The PDK used here is IHP SG13G2 with a modified .lib file: the timing, capacitance and power values were changed, while the .lef, .gds and wire RC files are unchanged. All results below are for the modified .lib, and differ from what the original PDK gives.

==> src/rtl/mul_datapath_if.sv <==
// Operand bus, control strobes and result of the repeated-addition multiplier datapath.
// The ovf signal exists only when MUL_OVF_EN is defined.
interface mul_datapath_if #(
    parameter int WIDTH = 16,
    parameter int PW    = 16
);
    logic [WIDTH-1:0] data_in;
    logic             lda;
    logic             ldb;
    logic             decb;
    logic             clrp;
    logic             ldp;
    logic             eqz;
    logic [PW-1:0]    product;
`ifdef MUL_OVF_EN
    logic             ovf;

    modport master (output data_in, lda, ldb, decb, clrp, ldp,
                    input  eqz, product, ovf);
    modport slave  (input  data_in, lda, ldb, decb, clrp, ldp,
                    output eqz, product, ovf);
`else
    modport master (output data_in, lda, ldb, decb, clrp, ldp,
                    input  eqz, product);
    modport slave  (input  data_in, lda, ldb, decb, clrp, ldp,
                    output eqz, product);
`endif
endinterface

==> src/rtl/mul_datapath.sv <==
// Repeated-addition multiplier datapath: operand A, down-counter B, accumulator P, zero detect.
// Define MUL_OVF_EN to add the sticky accumulate-overflow flag.
module mul_datapath #(
    parameter int WIDTH = 16,
    parameter int PW    = 16
) (
    input logic           clk,
    input logic           rst_n,
    mul_datapath_if.slave bus
);
    logic [WIDTH-1:0] r_a;
    logic [WIDTH-1:0] r_b;
    logic [PW-1:0]    r_p;
    logic             w_b_zero;
    logic             w_acc_en;
    logic             w_dec_en;

    // Zero-guard: the trailing ldp/decb pulse issued after eqz rises is absorbed here.
    assign w_b_zero = (r_b == '0);
    assign w_acc_en = bus.ldp  && !w_b_zero;
    assign w_dec_en = bus.decb && !w_b_zero;

`ifdef MUL_OVF_EN
    logic [PW:0] w_sum;
    logic        r_ovf;

    assign w_sum = {1'b0, r_p} + (PW+1)'(r_a);

    always_ff @(posedge clk or negedge rst_n) begin
        if (!rst_n) begin
            r_ovf <= 1'b0;
        end else if (bus.clrp) begin
            r_ovf <= 1'b0;
        end else if (w_acc_en && w_sum[PW]) begin
            r_ovf <= 1'b1;
        end
    end

    assign bus.ovf = r_ovf;
`else
    logic [PW-1:0] w_sum;

    assign w_sum = r_p + PW'(r_a);
`endif

    always_ff @(posedge clk or negedge rst_n) begin
        if (!rst_n) begin
            r_a <= '0;
            r_b <= '0;
            r_p <= '0;
        end else begin
            if (bus.lda) begin
                r_a <= bus.data_in;
            end

            if (bus.ldb) begin
                r_b <= bus.data_in;
            end else if (w_dec_en) begin
                r_b <= r_b - WIDTH'(1);
            end

            // The adder sees A from before this edge, so lda+ldp accumulates the old operand.
            if (bus.clrp) begin
                r_p <= '0;
            end else if (w_acc_en) begin
                r_p <= w_sum[PW-1:0];
            end
        end
    end

    assign bus.eqz     = w_b_zero;
    assign bus.product = r_p;
endmodule
==> src/flat_wrapper.sv <==
// flat-port wrapper written by rule: the top's interface ports become plain ports
module mul_datapath_flat 
#(
    parameter int WIDTH = 16,
    parameter int PW    = 16
)
  (clk, rst_n, bus_data_in, bus_lda, bus_ldb, bus_decb, bus_clrp, bus_ldp, bus_eqz, bus_product);
  mul_datapath_if #(.WIDTH(WIDTH), .PW(PW)) bus_i ();
  input logic clk;
  input logic rst_n;
  input wire logic [$bits(bus_i.data_in)-1:0] bus_data_in;
  input wire logic [$bits(bus_i.lda)-1:0] bus_lda;
  input wire logic [$bits(bus_i.ldb)-1:0] bus_ldb;
  input wire logic [$bits(bus_i.decb)-1:0] bus_decb;
  input wire logic [$bits(bus_i.clrp)-1:0] bus_clrp;
  input wire logic [$bits(bus_i.ldp)-1:0] bus_ldp;
  output wire logic [$bits(bus_i.eqz)-1:0] bus_eqz;
  output wire logic [$bits(bus_i.product)-1:0] bus_product;
  assign bus_i.data_in = bus_data_in;
  assign bus_i.lda = bus_lda;
  assign bus_i.ldb = bus_ldb;
  assign bus_i.decb = bus_decb;
  assign bus_i.clrp = bus_clrp;
  assign bus_i.ldp = bus_ldp;
  assign bus_eqz = bus_i.eqz;
  assign bus_product = bus_i.product;
  mul_datapath #(.WIDTH(WIDTH), .PW(PW)) u_core (.clk(clk), .rst_n(rst_n), .bus(bus_i));
endmodule
==> config.mk <==
export PLATFORM = ihp-sg13g2
export DESIGN_NAME = mul_datapath_flat
export DESIGN_NICKNAME = d
export VERILOG_FILES = /design/src/rtl/mul_datapath_if.sv /design/src/rtl/mul_datapath.sv /design/src/flat_wrapper.sv
export SDC_FILE = /design/constraint.sdc
export NUM_CORES = 1
export LEC_CHECK = 0
export BUFFER_PORTS_ARGS = -buffer_cell sg13g2_buf_2
export CAP_MARGIN = 20
export CORE_UTILIZATION = 45
export DETAILED_ROUTE_END_ITERATION = 10
export GPL_ROUTABILITY_DRIVEN = 1
export LIB_FILES = /design/modified/sg13g2_stdcell_typ_1p20V_25C.lib
export PLACE_DENSITY = 0.65
export SYNTH_ARGS = -nofsm -noshare
export SYNTH_HDL_FRONTEND = slang
export SYNTH_SLANG_ARGS = --single-unit
==> constraint.sdc <==
create_clock -name clk -period 4.9 [get_ports clk]
set_input_delay 0.735 -clock clk [delete_from_list [all_inputs] [get_ports clk]]
set_output_delay 0.735 -clock clk [all_outputs]
set_load 0.005 [all_outputs]
==> ihp-sg13g2_excerpts/config.mk <==
# From ihp-sg13g2/config.mk (excerpt)
# The design's config.mk overrides what is set with ?=.
export DONT_USE_CELLS += \
sg13g2_lgcp_1 \
sg13g2_sighold \
sg13g2_slgcp_1 \
sg13g2_dfrbp_2
export MIN_ROUTING_LAYER    ?= Metal2
export MAX_ROUTING_LAYER    ?= Metal5
==> ihp-sg13g2_excerpts/tech.lef <==
# From ihp-sg13g2/lef/sg13g2_tech.lef (excerpt)
LAYER Metal2
  TYPE ROUTING ;
  DIRECTION VERTICAL ;
  PITCH 0.48 ;
  WIDTH 0.20 ;
END Metal2
LAYER Metal3
  TYPE ROUTING ;
  DIRECTION HORIZONTAL ;
  PITCH 0.42 ;
  WIDTH 0.20 ;
END Metal3
LAYER Metal4
  TYPE ROUTING ;
  DIRECTION VERTICAL ;
  PITCH 0.48 ;
  WIDTH 0.20 ;
END Metal4
LAYER Metal5
  TYPE ROUTING ;
  DIRECTION HORIZONTAL ;
  PITCH 0.42 ;
  WIDTH 0.20 ;
END Metal5
# From ihp-sg13g2/lef/sg13g2_stdcell.lef (excerpt)
SITE CoreSite
  CLASS CORE ;
  SIZE 0.48 BY 3.78 ;
END CoreSite
==> ihp-sg13g2_excerpts/setRC.tcl <==
# From ihp-sg13g2/setRC.tcl (excerpt)
# kohm/um and pF/um, for estimates until the routed wires are extracted.
set_layer_rc -layer Metal2 -resistance 2.53519E-03 -capacitance 1.69121E-04
set_layer_rc -layer Metal3 -resistance 1.54329E-03 -capacitance 1.82832E-04
set_layer_rc -layer Metal4 -resistance 6.31424E-04 -capacitance 1.66454E-04
set_layer_rc -layer Metal5 -resistance 6.84051E-04 -capacitance 8.57431E-05
set_wire_rc -signal -resistance 2.07259E-03 -capacitance 1.73072E-04
set_wire_rc -clock -resistance 2.48603E-03 -capacitance 1.44812E-04
==> ihp-sg13g2_excerpts/modified/cells.lib <==
/* Modified .lib (not the original IHP SG13G2 values) */
/* An excerpt, not the whole library; the values are the modified ones that the flow read. Cells:
   for some kinds of gate, the type with the most instances after synthesis (run 1). Some cells of
   the worst setup path after synthesis (run 1) are included. Delay tables are given for some arcs
   of that path, cut to the rows and columns near its slews and loads. Where several tables fit an
   arc's edges, the slowest sets its delay; tables that set no delay on this path are left out. The
   other tables are samples, cut to their first index points. Everything else is left out. */
/* /design/modified/sg13g2_stdcell_typ_1p20V_25C.lib (modified) */
library (sg13g2_stdcell_typ_1p20V_25C) {
  delay_model : table_lookup;
  capacitive_load_unit (1,pf);
  leakage_power_unit : "1pW";
  time_unit : "1ns";
  voltage_unit : "1V";
  nom_voltage : 1.2;
  power_lut_template (POWER_7x7ds1) {
    variable_1 : input_transition_time;
    variable_2 : total_output_net_capacitance;
  }
  lu_table_template (TIMING_DELAY_7x7ds1) {
    variable_1 : input_net_transition;
    variable_2 : total_output_net_capacitance;
  }
  power_lut_template (passive_POWER_7x1ds1) {
    variable_1 : input_transition_time;
  }
  cell (sg13g2_a21oi_1) {
    area : 9.072;
    cell_leakage_power : 224.375;
    pin (Y) {
      direction : "output";
      function : "!((A1*A2)+B1)";
    }
    pin (A1) {
      direction : "input";
      capacitance : 0.0036167;
    }
    pin (A2) {
      direction : "input";
      capacitance : 0.00365939;
    }
    pin (B1) {
      direction : "input";
      capacitance : 0.00345395;
    }
  }
  cell (sg13g2_a221oi_1) {
    area : 14.5152;
    pin (Y) {
      direction : "output";
      function : "!((A1*A2)+(B1*B2)+C1)";
      timing () {
        related_pin : "A1";
        timing_sense : negative_unate;
        timing_type : combinational;
        when : "(A2 * B1 * !B2 * !C1)";
        cell_rise (TIMING_DELAY_7x7ds1) {
          index_1 ("0.0186, 0.0966");
          index_2 ("0.001, 0.0234, 0.039");
          values ( \
            "0.131352, 0.378041, 0.547253", \
            "0.166219, 0.415494, 0.585127" \
          );
        }
      }
    }
    pin (A1) {
      direction : "input";
      capacitance : 0.00355986;
    }
    pin (A2) {
      direction : "input";
      capacitance : 0.00360296;
    }
    pin (B1) {
      direction : "input";
      capacitance : 0.00350944;
    }
    pin (B2) {
      direction : "input";
      capacitance : 0.00362471;
    }
    pin (C1) {
      direction : "input";
      capacitance : 0.00342708;
    }
  }
  cell (sg13g2_and2_1) {
    area : 9.072;
    cell_leakage_power : 227.056;
    pin (X) {
      direction : "output";
      function : "(A*B)";
      timing () {
        related_pin : "A";
        timing_sense : positive_unate;
        timing_type : combinational;
        cell_rise (TIMING_DELAY_7x7ds1) {
          index_1 ("0.0186, 0.0966, 0.174");
          index_2 ("0.001, 0.0234");
          values ( \
            "0.0616567, 0.125626", \
            "0.0915931, 0.156468", \
            "0.111238, 0.176881" \
          );
        }
      }
    }
    pin (A) {
      direction : "input";
      capacitance : 0.00226288;
    }
    pin (B) {
      direction : "input";
      capacitance : 0.00225715;
    }
  }
  cell (sg13g2_buf_1) {
    area : 7.2576;
    cell_leakage_power : 146.722;
    pin (X) {
      direction : "output";
      function : "A";
      timing () {
        related_pin : "A";
        timing_sense : positive_unate;
        timing_type : combinational;
        cell_rise (TIMING_DELAY_7x7ds1) {
          index_1 ("0.0186, 0.0966, 0.174");
          index_2 ("0.001, 0.0234");
          values ( \
            "0.0487069, 0.113009", \
            "0.0813148, 0.146243", \
            "0.101712, 0.167363" \
          );
        }
      }
    }
    pin (A) {
      direction : "input";
      capacitance : 0.00219549;
    }
  }
  cell (sg13g2_dfrbpq_1) {
    area : 48.9888;
    cell_leakage_power : 934.244;
    pin (Q) {
      direction : "output";
      function : "IQ";
      timing () {
        related_pin : "CLK";
        timing_sense : non_unate;
        timing_type : rising_edge;
        cell_rise (TIMING_DELAY_7x7ds1) {
          index_1 ("0.0186, 0.0966");
          index_2 ("0.001, 0.0234, 0.039");
          values ( \
            "0.203206, 0.288023, 0.344334", \
            "0.252048, 0.337613, 0.394074" \
          );
        }
      }
    }
    pin (CLK) {
      direction : "input";
      capacitance : 0.0034344;
      internal_power () {
        rise_power (passive_POWER_7x1ds1) {
          index_1 ("0.0186, 0.0966");
          values ( \
            "0.0150236, 0.0144983" \
          );
        }
      }
    }
    pin (D) {
      direction : "input";
      capacitance : 0.00176033;
    }
    pin (RESET_B) {
      direction : "input";
      capacitance : 0.00630746;
    }
    ff (IQ,IQN) {
      clear : "RESET_B'";
      clocked_on : "CLK";
      next_state : "D";
    }
  }
  cell (sg13g2_inv_1) {
    area : 5.4432;
    cell_leakage_power : 78.754;
    pin (Y) {
      direction : "output";
      function : "!(A)";
      timing () {
        related_pin : "A";
        timing_sense : negative_unate;
        timing_type : combinational;
        cell_rise (TIMING_DELAY_7x7ds1) {
          index_1 ("0.0186, 0.0966");
          index_2 ("0.001, 0.0234, 0.039");
          values ( \
            "0.0335205, 0.138382, 0.208863", \
            "0.0649284, 0.207628, 0.280917" \
          );
        }
      }
    }
    pin (A) {
      direction : "input";
      capacitance : 0.00252336;
    }
  }
  cell (sg13g2_mux2_1) {
    area : 18.144;
    cell_leakage_power : 234.022;
    pin (X) {
      direction : "output";
      function : "(!S*A0)+(S*A1)";
      timing () {
        related_pin : "A0";
        timing_sense : positive_unate;
        timing_type : combinational;
        cell_rise (TIMING_DELAY_7x7ds1) {
          index_1 ("0.0186, 0.0966");
          index_2 ("0.001, 0.0234, 0.039");
          values ( \
            "0.0723191, 0.136964, 0.177597", \
            "0.104828, 0.169777, 0.210499" \
          );
        }
      }
    }
    pin (A0) {
      direction : "input";
      capacitance : 0.00258591;
    }
    pin (A1) {
      direction : "input";
      capacitance : 0.00268269;
    }
    pin (S) {
      direction : "input";
      capacitance : 0.00469679;
    }
  }
  cell (sg13g2_nand2_1) {
    area : 7.2576;
    cell_leakage_power : 134.055;
    pin (Y) {
      direction : "output";
      function : "!(A*B)";
    }
    pin (A) {
      direction : "input";
      capacitance : 0.00274163;
    }
    pin (B) {
      direction : "input";
      capacitance : 0.00282921;
    }
  }
  cell (sg13g2_nand3_1) {
    area : 9.072;
    pin (Y) {
      direction : "output";
      function : "!(A*B*C)";
      timing () {
        related_pin : "C";
        timing_sense : negative_unate;
        timing_type : combinational;
        cell_fall (TIMING_DELAY_7x7ds1) {
          index_1 ("0.0186, 0.0966, 0.174");
          index_2 ("0.001, 0.0234");
          values ( \
            "0.0702959, 0.236791", \
            "0.101958, 0.275228", \
            "0.122863, 0.307725" \
          );
        }
      }
    }
    pin (A) {
      direction : "input";
      capacitance : 0.00273578;
    }
    pin (B) {
      direction : "input";
      capacitance : 0.00285902;
    }
    pin (C) {
      direction : "input";
      capacitance : 0.00283021;
    }
  }
  cell (sg13g2_nor2_1) {
    area : 7.2576;
    cell_leakage_power : 134.336;
    pin (Y) {
      direction : "output";
      function : "!(A+B)";
    }
    pin (A) {
      direction : "input";
      capacitance : 0.00346638;
    }
    pin (B) {
      direction : "input";
      capacitance : 0.00332773;
    }
  }
  cell (sg13g2_nor3_2) {
    area : 16.3296;
    pin (Y) {
      direction : "output";
      function : "!(A+B+C)";
      timing () {
        related_pin : "A";
        timing_sense : negative_unate;
        timing_type : combinational;
        cell_fall (TIMING_DELAY_7x7ds1) {
          index_1 ("0.0966, 0.174, 0.3294");
          index_2 ("0.001, 0.0468");
          values ( \
            "0.0905816, 0.205235", \
            "0.118969, 0.26387", \
            "0.158069, 0.353342" \
          );
        }
      }
    }
    pin (A) {
      direction : "input";
      capacitance : 0.00656605;
    }
    pin (B) {
      direction : "input";
      capacitance : 0.00655705;
    }
    pin (C) {
      direction : "input";
      capacitance : 0.00635191;
    }
  }
  cell (sg13g2_o21ai_1) {
    area : 9.072;
    cell_leakage_power : 144.37;
    pin (Y) {
      direction : "output";
      function : "!((A1+A2)*B1)";
      timing () {
        related_pin : "A1";
        timing_sense : negative_unate;
        timing_type : combinational;
        cell_rise (TIMING_DELAY_7x7ds1) {
          index_1 ("0.0186, 0.0966, 0.174");
          index_2 ("0.001, 0.0234, 0.039");
          values ( \
            "0.090236, 0.301896, 0.446828", \
            "0.12872, 0.345643, 0.490957", \
            "0.153743, 0.383083, 0.528929" \
          );
        }
      }
      internal_power () {
        related_pin : "B1";
        rise_power (POWER_7x7ds1) {
          index_1 ("0.0186, 0.0966");
          index_2 ("0.001, 0.0234, 0.039");
          values ( \
            "0.00262373, 0.00341938, 0.00340757", \
            "0.00238613, 0.00305371, 0.00311408" \
          );
        }
      }
    }
    pin (A1) {
      direction : "input";
      capacitance : 0.00350641;
    }
    pin (A2) {
      direction : "input";
      capacitance : 0.00347422;
    }
    pin (B1) {
      direction : "input";
      capacitance : 0.00333802;
    }
  }
  cell (sg13g2_or4_1) {
    area : 14.5152;
    cell_leakage_power : 158.86;
    pin (X) {
      direction : "output";
      function : "(A+B+C+D)";
      timing () {
        related_pin : "C";
        timing_sense : positive_unate;
        timing_type : combinational;
        cell_rise (TIMING_DELAY_7x7ds1) {
          index_1 ("0.174, 0.3294, 0.6408");
          index_2 ("0.001, 0.0234");
          values ( \
            "0.21922, 0.336529", \
            "0.283296, 0.405549", \
            "0.370935, 0.506078" \
          );
        }
      }
    }
    pin (A) {
      direction : "input";
      capacitance : 0.002769;
    }
    pin (B) {
      direction : "input";
      capacitance : 0.00267195;
    }
    pin (C) {
      direction : "input";
      capacitance : 0.0026369;
    }
    pin (D) {
      direction : "input";
      capacitance : 0.00254905;
    }
  }
  cell (sg13g2_xnor2_1) {
    area : 14.5152;
    cell_leakage_power : 194.767;
    pin (Y) {
      direction : "output";
      function : "!(A^B)";
      timing () {
        related_pin : "A";
        timing_sense : non_unate;
        timing_type : combinational;
        cell_rise (TIMING_DELAY_7x7ds1) {
          index_1 ("0.0186, 0.0966");
          index_2 ("0.001, 0.0234, 0.039");
          values ( \
            "0.0756106, 0.259117, 0.384122", \
            "0.113894, 0.30383, 0.429342" \
          );
        }
      }
      internal_power () {
        related_pin : "B";
        rise_power (POWER_7x7ds1) {
          index_1 ("0.0186, 0.0966");
          index_2 ("0.001, 0.0234");
          values ( \
            "0.0112161, 0.0111695", \
            "0.0107406, 0.0109629" \
          );
        }
      }
    }
    pin (A) {
      direction : "input";
      capacitance : 0.00522826;
    }
    pin (B) {
      direction : "input";
      capacitance : 0.00473213;
    }
  }
}
(results with the modified .lib)
* Yosys cells after proc, flatten, opt, wreduce, memory -nomap -nowiden
Index checks and enable logic that the tools add are counted.
Widths: inputs -> output; s select.
** Word-level totals
- Register bits after elaboration :: 48
- Latch bits :: 0
- RAM bits :: 0
- ROM bits :: 0
- Bits of input ports :: 23
- Output and inout bits :: 17
- Logic and storage cells :: 15
- Memories :: 0
** Operators by class
- $add $sub $neg :: 2
- Multiply operators :: 0
- Divide/modulo/power cells :: 0
- $lt $le $gt $ge :: 0
- Eq/ne operators :: 0
- Shift operators :: 0
- Muxes and demuxes :: 4
- Bitwise gates (word level) :: 0
- Reductions and logical operators :: 6
** Operator list (number)
- $mux 16 :: 4
- $add 16x16->16 :: 1
- $logic_not 16->1 :: 1
- $sub 16x1->16 const B :: 1
- $reduce_bool 2->1 :: 2
- $logic_and 1x1->1 :: 2
- $logic_not 1->1 :: 1

* Logic depth before layout (Yosys ltp)
Gate-level depths: netlist (run 1).
- Depth after elaboration :: 5
- Gate-level depth with buffers :: 11
- Gate-level depth less buffers :: 10

* Worst setup path after synthesis (run 1)
Ideal clock, no wire load.
- Path type :: register to register
- Start point :: register u_core.r_p[0], in the netlist u_core.bus.product[0]
- End point :: register u_core.r_p[14], in the netlist u_core.bus.product[14]
- Setup time :: 0.171 ns
- Data arrival time :: 2.326 ns
- Required time :: 4.729 ns
- Slack :: 2.403 ns
- Cell stages (with the launch flop) :: 11
- Buffers on the path :: 0
- Clock period less this slack :: 2.497 ns
- Cell sequence :: dfrbpq_1 -> nand3_1 -> a221oi_1 -> nor3_2 -> or2_1 -> a221oi_1 -> nor3_2 -> a221oi_1 -> or4_1 -> a21o_1 -> a21oi_1
** Between the ends
- Longest elaborated chain between the ends :: 3
** RTL lines
- start, declared :: line mul_datapath.sv:13 : logic [PW-1:0] r_p;
- start signal, assigned :: line mul_datapath.sv:66 : r_p <= w_sum[PW-1:0];
- $add 16x16->16 :: line mul_datapath.sv:43 : assign w_sum = r_p + PW'(r_a);
- $mux 16 :: line mul_datapath.sv:65 : end else if (w_acc_en) begin
- $mux 16 :: line mul_datapath.sv:63 : if (bus.clrp) begin
Every way passes these cells. The select of a mux whose other input is x is not followed.
A chain may end at the register's enable or synchronous reset.

* Worst setup path in the final report (run 1)
- Start point :: register u_core.r_a[5]
- End point :: register u_core.r_p[14], in the netlist u_core.bus.product[14]
** Between the ends
- Longest elaborated chain between the ends :: 3
** RTL lines
- start, declared :: line mul_datapath.sv:11 : logic [WIDTH-1:0] r_a;
- start signal, assigned :: line mul_datapath.sv:53 : r_a <= bus.data_in;
- $add 16x16->16 :: line mul_datapath.sv:43
- $mux 16 :: line mul_datapath.sv:65
- $mux 16 :: line mul_datapath.sv:63
Every way passes these cells. The select of a mux whose other input is x is not followed.

* Cells and area after synthesis (run 1), for the excerpt's cell types
** Cells by type
- dfrbpq_1 :: number 48, area of all instances 2351.5 um^2
- o21ai_1 :: number 42, area of all instances 381.0 um^2
- nor2_1 :: number 35, area of all instances 254.0 um^2
- nand2_1 :: number 32, area of all instances 232.2 um^2
- xnor2_1 :: number 25, area of all instances 362.9 um^2
- a21oi_1 :: number 17, area of all instances 154.2 um^2
- inv_1 :: number 16, area of all instances 87.1 um^2
- mux2_1 :: number 12, area of all instances 217.7 um^2
- nand3_1 :: number 12, area of all instances 108.9 um^2
- buf_1 :: number 9, area of all instances 65.3 um^2
- a221oi_1 :: number 6, area of all instances 87.1 um^2
- or4_1 :: number 5, area of all instances 72.6 um^2
- and2_1 :: number 4, area of all instances 36.3 um^2
- nor3_2 :: number 3, area of all instances 49.0 um^2
- types not in the excerpt (16) :: number 71, area of all instances 772.8 um^2
- total :: number 337, area of all instances 5232.6 um^2

* Cell delays on the worst setup path before layout (run 1)
Ideal clock, no wire load.
** Launch
- Path type :: register to register
- Launch clock arrival :: 0.0000 ns
** Arc by arc
- dfrbpq_1 :: arc CLK -> Q, edges rise -> rise, input slew 0.0000 ns, fanout 5, load capacitance 0.0200 pF, cell delay 0.2634 ns
- nand3_1 :: arc C -> Y, edges rise -> fall, input slew 0.1171 ns, fanout 3, load capacitance 0.0107 pF, cell delay 0.1838 ns
- a221oi_1 :: arc A2 -> Y, edges fall -> rise, input slew 0.1463 ns, fanout 4, load capacitance 0.0170 pF, cell delay 0.3778 ns
- nor3_2 :: arc B -> Y, edges rise -> fall, input slew 0.3446 ns, fanout 2, load capacitance 0.0061 pF, cell delay 0.1662 ns
- or2_1 :: arc A -> X, edges fall -> fall, input slew 0.1210 ns, fanout 3, load capacitance 0.0099 pF, cell delay 0.2630 ns
- a221oi_1 :: arc A1 -> Y, edges fall -> rise, input slew 0.0846 ns, fanout 1, load capacitance 0.0065 pF, cell delay 0.2218 ns
- nor3_2 :: arc A -> Y, edges rise -> fall, input slew 0.1889 ns, fanout 4, load capacitance 0.0149 pF, cell delay 0.1681 ns
- a221oi_1 :: arc C1 -> Y, edges fall -> rise, input slew 0.1121 ns, fanout 3, load capacitance 0.0099 pF, cell delay 0.1994 ns
- or4_1 :: arc C -> X, edges rise -> rise, input slew 0.2381 ns, fanout 2, load capacitance 0.0062 pF, cell delay 0.2734 ns
- a21o_1 :: arc A1 -> X, edges rise -> rise, input slew 0.0733 ns, fanout 1, load capacitance 0.0037 pF, cell delay 0.1409 ns
- a21oi_1 :: arc A2 -> Y, edges rise -> fall, input slew 0.0409 ns, fanout 1, load capacitance 0.0018 pF, cell delay 0.0680 ns
** End of the path
- Data arrival time :: 2.3259 ns
- Required time :: 4.7289 ns
- Slack :: 2.4029 ns

(results with the modified .lib)
==> results.tsv, run 1 <==
stage	metric	value	unit
setup_path	arrival	2940	ps
flow_run	drv_cap	0	
sta	fin_setup_tns	0	ps
cts	ctsResizeCount	0	
power	power.total	1.252	mW
yosys	ys_seq_area_share	44.94	%
finish	drive_gt1_share	13.96	%
setup_path	worstSetupStartpointType	flip-flop	
place	dp_hpwl	7.575	mm
grt	grt_pass1_wl	15.31	mm
yosys	synth_top_area_cell	dfrbpq_1	
setup_path	crit_type	reg -> reg	
floorplan	chipWidth	142.8	um
finish	synthToLayoutAreaGrowth	10.33	%
routing	vias	2402	
setup_path	path_max_fanout	8	
sta	fin_worst_hold_slack	432.8	ps
sta	worstMarginPinSlew	466.0	ps
power	p_sw	0.2267	mW
routing	wl	9.442	mm
setup_path	reg2reg_depth	10	
routing	drtAntennaViolNets	0	
floorplan	start_util	45.98	%
floorplan	n_tap_cell	0	
place	gp_congestion	0.4816	
yosys	synth_top_area_share	44.94	%
place	dp.cells	385	
power	p_leak	416.6	nW
sta	max_clock_freq	348.1	MHz
sta	maxSlewViolCount	0	
yosys	synthFlopType	dfrbpq_1	
grt	grtUsagemetal3	10.32	%
sta	final.setup_skew	5.899	ps
cts	clkTransAtPathRegs	50	ps
routing	dr.pass1.iters	4	
sta	min_period_over_period	58.63	%
sta	drv_fanout	0	
power	max-vdd-ir-drop	2584	uV
finish	regArea	0.002351	mm2
grt	grt.overflow.total	0	
finish	num_antenna_cells	0	
sta	finalSetupViolations	0	
yosys	synth_area_leaders	dfrbpq_1 45%, o21ai_1 7.3%, xnor2_1 6.9%	
power	swShare	18.11	%
routing	drtIter0Drc	148	
finish	fin_nets	419	
yosys	syn_avg_cell_area	15.53	um2
cts	clock_path_buffers	2	
sta	slew_headroom	81.41	%
yosys	ys_types	30	
power	p_comb_share	17.1	%
sta	min_period	2873	ps
cts	cts_made_buffers	9	
yosys	yosys_warnings	1	
floorplan	core-area	0.01138	mm2
power	pwr_density_cell	216.9	mW/mm2
outcome	status	finished clean	
finish	multi_input_area	0.002676	mm2
place	placed_area	0.005643	mm2
setup_path	required	4960	ps
grt	antenna_found_initial	0	
routing	drc	0	
floorplan	die-area	0.02040	mm2
cts	cts_root_buffer	buf_4	
cts	postCtsHoldBufs	0	
yosys	netlist_instances	337	
cts	cts_tree	done	
sta	hold_violations	0	
cts	postCtsSetupRepairBufs	0	
floorplan	rows	28	
finish	utilization	50.73	%
cts	htreeDepth	3	
power	power.share.clock	16.3	%
grt	grt.busiest_layer	Metal2	
sta	worst_slack	2027	ps
hold_path	worstHoldPathType	reg -> reg	
grt	metal2_usage	16.76	%
yosys	synth_seq_cells	48	
power	seqPwrFrac	66.6	%
hold_path	hold_depth	1	
finish	fill_cells	673	
grt	grt_max_degree	9	
grt	grt_pass1_vias	2469	
setup_path	end_kind	flip-flop	
yosys	synth_nets	360	
power	power.internal	1.025	mW
sta	rsz0062_at_grt	no	
floorplan	die_h	142.8	um
finish	stdcell_area	0.005773	mm2
cts	clock_latency	230	ps
cts	cts.sinks	48	
grt	metal4_usage	0	%
routing	vias_per_cell	6.096	
grt	grtUsageTotal	6.589	%
floorplan	ios	40	
finish	fin_cells	394	
yosys	syn_area	0.005233	mm2
routing	wire_per_inst	23.96	um
place	dp_slack	2068	ps
place	place.port_buffers	39	
cell families (layout without fill, tap and decap cells):
| family | after synthesis | in the layout | synth area share, % |
|---|---|---|---|
| AO/OA/AOI/OAI | 75 | 75 | 14.21 |
| XOR/XNOR | 32 | 32 | 8.877 |
| buffers and inverters | 31 | 88 | 3.918 |
| flip-flops | 48 | 48 | 44.94 |
| multiplexers | 12 | 12 | 4.161 |
| AND/OR/NAND/NOR | 139 | 139 | 23.89 |
power by group through the flow:
stage	logic [mW]	clock network, mW	registers, mW
floorplan	0.153	0	0.832
global placement	0.212	0	0.841
detailed placement	0.215	0	0.843
CTS	0.216	0.210	0.834
global route	0.237	0.224	0.840
finish	0.214	0.204	0.834
area by class of cell:
cell class	instances	share of cell area, %
multi-input cells	258	46.35
flip-flops and latches	48	40.73
clock buffers	9	2.263
inverters	17	1.634
repair buffers	62	9.019
layer usage:
metal / share of wire [%] / wire (um)
Metal2: 54 / 5144
Metal3: 44 / 4139
Metal4: 1.5 / 139
Metal5: 0.20 / 19
sequential cells by signal (all words and copies together) (netlist names):
register	cells
u_core.r_b	16
u_core.r_a	16
u_core.bus.product	16
synth_stat cells (3+ instances only):
library cell / number
nor3_2: 3
nor3_1: 13
a21oi_1: 17
mux2_1: 12
buf_1: 9
dfrbpq_1: 48
nand2b_1: 4
nand4_1: 3
or2_1: 3
nor2b_1: 8
or4_1: 5
nor2_1: 35
inv_1: 16
a21o_1: 7
a22oi_1: 3
and2_1: 4
o21ai_1: 42
a221oi_1: 6
nand3_1: 12
or3_1: 4
buf_2: 5
nand2_1: 32
xor2_1: 7
nor4_1: 6
xnor2_1: 25
final timing paths:
check | from | endpoint | slack (ps)
worst max-delay path | u_core.r_a[5] | u_core.bus.product[14] | 2030
worst min-delay path | u_core.r_a[9] | u_core.r_a[9] | 430
worst max register to register | u_core.r_a[5] | u_core.bus.product[14] | 2030
worst min register to register | u_core.r_a[9] | u_core.r_a[9] | 430
max in group asynchronous | rst_n | u_core.r_a[3] | 3090
min in group asynchronous | rst_n | u_core.r_b[13] | 730
layout by cell type, fill, tap and decap left out, types with 5 or more instances in the layout:
master | netlist | final
a21o_1 | 7 | 7
a21oi_1 | 17 | 17
a221oi_1 | 6 | 6
buf_1 | 9 | 23
buf_2 | 5 | 39
buf_4 | 0 | 9
dfrbpq_1 | 48 | 48
inv_1 | 16 | 16
mux2_1 | 12 | 12
nand2_1 | 32 | 32
nand3_1 | 12 | 12
nor2_1 | 35 | 35
nor2b_1 | 8 | 8
nor3_1 | 13 | 13
nor4_1 | 6 | 6
o21ai_1 | 42 | 42
or4_1 | 5 | 5
xnor2_1 | 25 | 25
xor2_1 | 7 | 7
worst max-delay path, stage by stage (launching register included):
cell and delay, ps:
dfrbpq_1 370, nor2_2 180, nor3_1 410, o21ai_1 230, or2_1 300, a221oi_1 250
nor3_2 180, a221oi_1 240, or4_1 310, nand3_1 130, a21oi_1 100
Power figures use the tool's default switching activity.
==> run 2: changes to the inputs <==
--- a/config.mk
+++ b/config.mk
@@ -11,7 +11,7 @@
 export DETAILED_ROUTE_END_ITERATION = 10
 export GPL_ROUTABILITY_DRIVEN = 1
 export LIB_FILES = /design/modified/sg13g2_stdcell_typ_1p20V_25C.lib
-export PLACE_DENSITY = 0.65
+export PLACE_DENSITY = 0.68
 export SYNTH_ARGS = -nofsm -noshare
 export SYNTH_HDL_FRONTEND = slang
 export SYNTH_SLANG_ARGS = --single-unit
==> constraint.sdc (replaced) <==
create_clock -name clk -period 2.4 [get_ports clk]
set_input_delay 0.36 -clock clk [delete_from_list [all_inputs] [get_ports clk]]
set_output_delay 0.36 -clock clk [all_outputs]
set_load 0.005 [all_outputs]
(results with the modified .lib)
==> run 2 against run 1 <==
Net effect:
- the run now ends with negative setup slack unresolved
- via count is 16% higher
- non-clock buffer count is 79 higher
- hold slack worse by 100 ps
- power is 120% higher
- sequential share of layout area is 4.6 points lower
- setup slack worse by 2200 ps
==> results.tsv, run 2 (synthesized netlist as in run 1, its figures left out) <==
stage	metric	value	unit
cts	cts_made_buffers	9	
floorplan	rows	28	
place	gp_congestion	0.4779	
sta	max_clock_freq	395.6	MHz
cts	clock_path_buffers	2	
finish	fill_cells	629	
floorplan	core-area	0.01138	mm2
grt	grt.overflow.total	0	
finish	drive_gt1_share	20.88	%
floorplan	chipWidth	142.8	um
sta	slew_headroom	85.82	%
power	power.total	2.761	mW
setup_path	r2r_setup_slack	-130	ps
finish	utilization	57.72	%
cts	clkTransAtPathRegs	60	ps
grt	grt_pass1_vias	2743	
finish	layout_commonest_cell	buf_1	
setup_path	reg2reg_from	u_core.bus.product[6]	
cts	clock_latency	230	ps
place	place.port_buffers	39	
routing	vias_per_cell	5.839	
sta	worst_slack	-127.7	ps
cts	cts_root_buffer	buf_4	
finish	num_antenna_cells	0	
sta	rsz0062_at_grt	yes	
grt	grt_max_degree	9	
sta	final.setup_skew	7.457	ps
flow_run	drv_cap	0	
floorplan	ios	40	
routing	drc	0	
floorplan	die-area	0.02040	mm2
sta	fin_setup_tns	-380.2	ps
cts	cts.sinks	48	
sta	hold_violations	0	
cts	postCtsHoldBufs	0	
sta	finalSetupViolations	6	
grt	antenna_found_initial	0	
setup_path	critPathLaunch	u_core.bus.product[6]	
routing	drtAntennaViolNets	0	
hold_path	worstHoldPathType	in -> reg	
finish	fin_cells	479	
setup_path	worstSetupStartpointType	flip-flop	
grt	grtUsageTotal	7.094	%
setup_path	required	2470	ps
finish	mostFrequentLayoutCells	95 x buf_1, 50 x buf_2, 42 x o21ai_1	
routing	wire_per_inst	21.95	um
sta	maxSlewViolCount	0	
sta	min_period	2528	ps
setup_path	end_kind	flip-flop	
sta	worstMarginPinSlew	355.6	ps
setup_path	endpoint	u_core.bus.product[14]	
routing	drtIter0Drc	129	
power	pwr_density_cell	420.4	mW/mm2
setup_path	reg2reg_depth	14	
floorplan	n_tap_cell	0	
hold_path	hold_depth	2	
setup_path	crit_type	reg -> reg	
sta	min_period_over_period	105.3	%
routing	wl	10.52	mm
setup_path	path_max_fanout	4	
routing	dr.pass1.iters	4	
setup_path	r2r_end	u_core.bus.product[14]	
cts	htreeDepth	3	
power	p_leak	383.8	nW
outcome	status	complete, but fails checks	
power	max-vdd-ir-drop	6113	uV
setup_path	arrival	2600	ps
place	dp.cells	436	
routing	vias	2797	
outcome	violations	negative setup slack	
floorplan	die_h	142.8	um
place	dp_hpwl	7.960	mm
grt	grt_pass1_wl	16.45	mm
sta	fin_worst_hold_slack	328.7	ps
floorplan	start_util	45.98	%
cts	cts_tree	done	
finish	fin_nets	498	
finish	synthToLayoutAreaGrowth	25.52	%
sta	drv_fanout	0	
[run 2: cell types whose count changed in the layout (fill, tap and decap cells not counted), moves of 5 or more]
cell | before | now
buf_1 | 23 | 95
nor2_2 | 2 | 9
nor3_1 | 13 | 8
dfrbpq_2 | 0 | 11
buf_2 | 39 | 50
dfrbpq_1 | 48 | 37
nor3_2 | 3 | 8
nor2_1 | 35 | 28
[run 2: power breakdown]
part / switching (mW) / internal [mW]
combinational: 0.251 / 0.337
sequential: 0.0687 / 1.63
clock: 0.200 / 0.273
total: 0.520 / 2.24
[run 2: worst max-delay path, stage by stage (launching register included)]
cell	delay [ps]
dfrbpq_2	250
xnor2_1	170
buf_2	120
buf_2	80
nor4_2	220
o21ai_1	160
a21o_1	200
a221oi_1	220
nor3_2	120
buf_2	110
a221oi_1	130
or4_1	280
buf_1	80
nand3_1	100
a21oi_1	120
[run 2: timing repair]
action                     CTS  global route
setup endpoints to repair    4            29
pin swaps                   16            31
gates resized for setup      9            26
setup buffers               15            13
[run 2: worst min-delay path by stage]
stage	end	slack (ps)	start
floorplan	u_core.r_b[5]	380	u_core.r_b[5]
detailed placement	u_core.r_b[5]	410	u_core.r_b[5]
finish	u_core.r_a[5]	330	bus_data_in[5]
CTS	u_core.r_a[5]	320	bus_data_in[5]
global placement	u_core.r_b[5]	400	u_core.r_b[5]
global route	u_core.r_a[5]	300	bus_data_in[5]
[run 2: metrics by stage]
step	setup WS (ps)	area [um2]
global placement	-8.078	6049
global route	-293.5	6568
floorplan	-16.67	5258
CTS	-30.75	6369
detailed placement	-71.53	6049
finish	-127.7	6568
[run 2: cell type report]
cell class	count	area, um2	share of cell area, %
Multi-Input combinational cell	258	2789	42.46
Sequential cell	48	2371	36.10
Timing Repair Buffer	141	1138	17.32
Clock buffer	15	174.2	2.652
Inverter	17	96.16	1.464
[run 2: metal layers]
metal | vias up | track usage (%) | wire length, um
Metal5 | - | 0 | 0
Metal4 | 0 | 0.1824 | 404
Metal3 | 82 | 11.29 | 4475
Metal2 | 1224 | 17.63 | 5636
Metal1 | 1491 | - | -
==> run 3: changes to the inputs <==
--- a/config.mk
+++ b/config.mk
@@ -5,7 +5,7 @@
 export SDC_FILE = /design/constraint.sdc
 export NUM_CORES = 1
 export LEC_CHECK = 0
-export BUFFER_PORTS_ARGS = -buffer_cell sg13g2_buf_2
+export BUFFER_PORTS_ARGS = -buffer_cell sg13g2_buf_4
 export CAP_MARGIN = 20
 export CORE_UTILIZATION = 45
 export DETAILED_ROUTE_END_ITERATION = 10
==> constraint.sdc (replaced) <==
create_clock -name clk -period 2.4 [get_ports clk]
set_input_delay 0.12 -clock clk [delete_from_list [all_inputs] [get_ports clk]]
set_output_delay 0.12 -clock clk [all_outputs]
set_load 0.005 [all_outputs]
(results with the modified .lib)
==> run 3 against run 2 <==
Net effect:
- die area did not move
- non-clock buffer count fell by 17
- cell count fell by 3.3%
- largest cell class unchanged
- clock-buffer cell count rose by 1
- sequential power barely moved
- clock power rose by 2%
- design area rose by 1.0%
- global-route usage rose by 0.11 points
- via count fell by 4.1%
- the run still ends with negative setup slack unresolved
- setup slack improved by 47 ps
- first-iteration DRC count rose by 2.3%
==> results.tsv, run 3 (synthesized netlist as in run 1, its figures left out) <==
stage	metric	value	unit
finish	layout_commonest_cell	buf_1	
sta	worst_slack	-80.60	ps
floorplan	core-area	0.01138	mm2
sta	drv_fanout	0	
finish	mostFrequentLayoutCells	84 x buf_1, 50 x buf_4, 42 x o21ai_1	
routing	wire_per_inst	22.60	um
sta	worstMarginPinSlew	317.6	ps
setup_path	reg2reg_depth	12	
sta	hold_violations	0	
grt	grt.overflow.total	0	
routing	dr_wl_metal3	4.467	mm
flow_run	drv_cap	0	
grt	grtUsageTotal	7.203	%
grt	antenna_found_initial	0	
place	gp_congestion	0.4782	
floorplan	die_h	142.8	um
routing	drtIter0Drc	132	
setup_path	required	2460	ps
cts	clkTransAtPathRegs	60	ps
routing	metal2_length	5.730	mm
cts	cts_root_buffer	buf_4	
grt	grt_max_degree	9	
setup_path	path_max_fanout	5	
finish	fin_nets	481	
routing	wl	10.46	mm
setup_path	r2r_setup_slack	-80	ps
hold_path	worstHoldPathType	in -> reg	
sta	finalSetupViolations	4	
sta	maxSlewViolCount	0	
grt	grt_pass1_vias	2679	
setup_path	end_kind	flip-flop	
power	max-vdd-ir-drop	3893	uV
power	pwr_density_cell	421.7	mW/mm2
cts	cts_made_buffers	9	
outcome	status	complete, but fails checks	
routing	dr_wl_metal4	267	um
floorplan	chipWidth	142.8	um
finish	synthToLayoutAreaGrowth	26.84	%
floorplan	start_util	45.98	%
power	power.total	2.799	mW
sta	final.setup_skew	7.478	ps
setup_path	critPathLaunch	u_core.bus.product[2]	
grt	grt_pass1_wl	16.63	mm
setup_path	r2r_end	u_core.bus.product[13]	
floorplan	n_tap_cell	0	
sta	min_period_over_period	103.4	%
sta	slew_headroom	87.33	%
setup_path	worstSetupStartpointType	flip-flop	
setup_path	reg2reg_from	u_core.bus.product[2]	
routing	vias	2681	
routing	dr.pass1.iters	4	
outcome	violations	negative setup slack	
sta	rsz0062_at_grt	yes	
setup_path	endpoint	u_core.bus.product[13]	
sta	max_clock_freq	403.1	MHz
sta	min_period	2481	ps
routing	vias_per_cell	5.790	
setup_path	crit_type	reg -> reg	
floorplan	ios	40	
cts	cts.sinks	48	
setup_path	arrival	2540	ps
cts	cts_tree	done	
floorplan	rows	28	
routing	drtAntennaViolNets	0	
power	p_leak	379.6	nW
cts	clock_latency	230	ps
floorplan	die-area	0.02040	mm2
finish	drive_gt1_share	20.09	%
routing	drc	0	
finish	num_antenna_cells	0	
place	place.port_buffers	39	
cts	htreeDepth	3	
place	dp_hpwl	8.143	mm
sta	fin_setup_tns	-205.3	ps
cts	clock_path_buffers	2	
[run 3: critical path: stages (launching register included)]
cell	delay, ps
dfrbpq_2	270
o21ai_1	180
a221oi_1	130
buf_2	110
nor3_2	170
or2_1	260
a221oi_1	160
nor3_2	180
buf_2	140
a21oi_2	90
or4_1	380
a21o_1	180
a21oi_1	80
[run 3: report_power, final]
group          switching [mW]  internal (mW)  total, mW
Combinational           0.245          0.364      0.610
Clock                   0.204          0.281      0.485
Sequential             0.0720           1.63       1.70
Total                   0.521           2.28       2.80
[run 3: routing by layer]
layer | track usage [%] | part of all wire [%] | vias up
Metal2 | 18.34 | 55 | 1178
Metal3 | 11.27 | 43 | 41
Metal1 | - | - | 1462
Metal4 | 0 | 2.6 | 0
Metal5 | 0 | 0 | -
[run 3: timing repair]
action	CTS	global route
hold buffers	0	0
setup buffers	0	13
setup endpoints to repair	6	25
cloned	0	0
resized for setup	8	19
pin swaps	2	34
[run 3: worst min path at each step]
stage                                from                     end  slack, ps  cells after the start
final                      bus_data_in[5]           u_core.r_a[5]         80                      2
after global routing       bus_data_in[2]           u_core.r_a[2]         60                      2
after CTS                  bus_data_in[0]           u_core.r_a[0]         70                      2
after detailed placement   bus_data_in[0]           u_core.r_a[0]        320                      2
after global placement    bus_data_in[12]          u_core.r_a[12]        330                      3
after floorplan                     rst_n  u_core.bus.product[10]        250                      0
[run 3: through the flow]
stage	setup WS, ps	hold slack (ps)	area, um2	std cells	utilization [%]
global route	-281.1	56.52	6637	463	58.32
finish	-80.60	78.86	6637	463	58.32
CTS	-74.03	70.43	6456	450	56.73
detailed placement	-86.75	323.5	6242	434	54.85
floorplan	-16.67	246.1	5258	337	-
global placement	-25.22	325.7	6242	434	54.85
[run 3: cell type report]
class	count	area (um2)
clock buffers	16	181.4
fillers	640	4743
inverters	17	96.16
multi-input cells	258	2776
flip-flops and latches	48	2375
repair buffers	124	1208
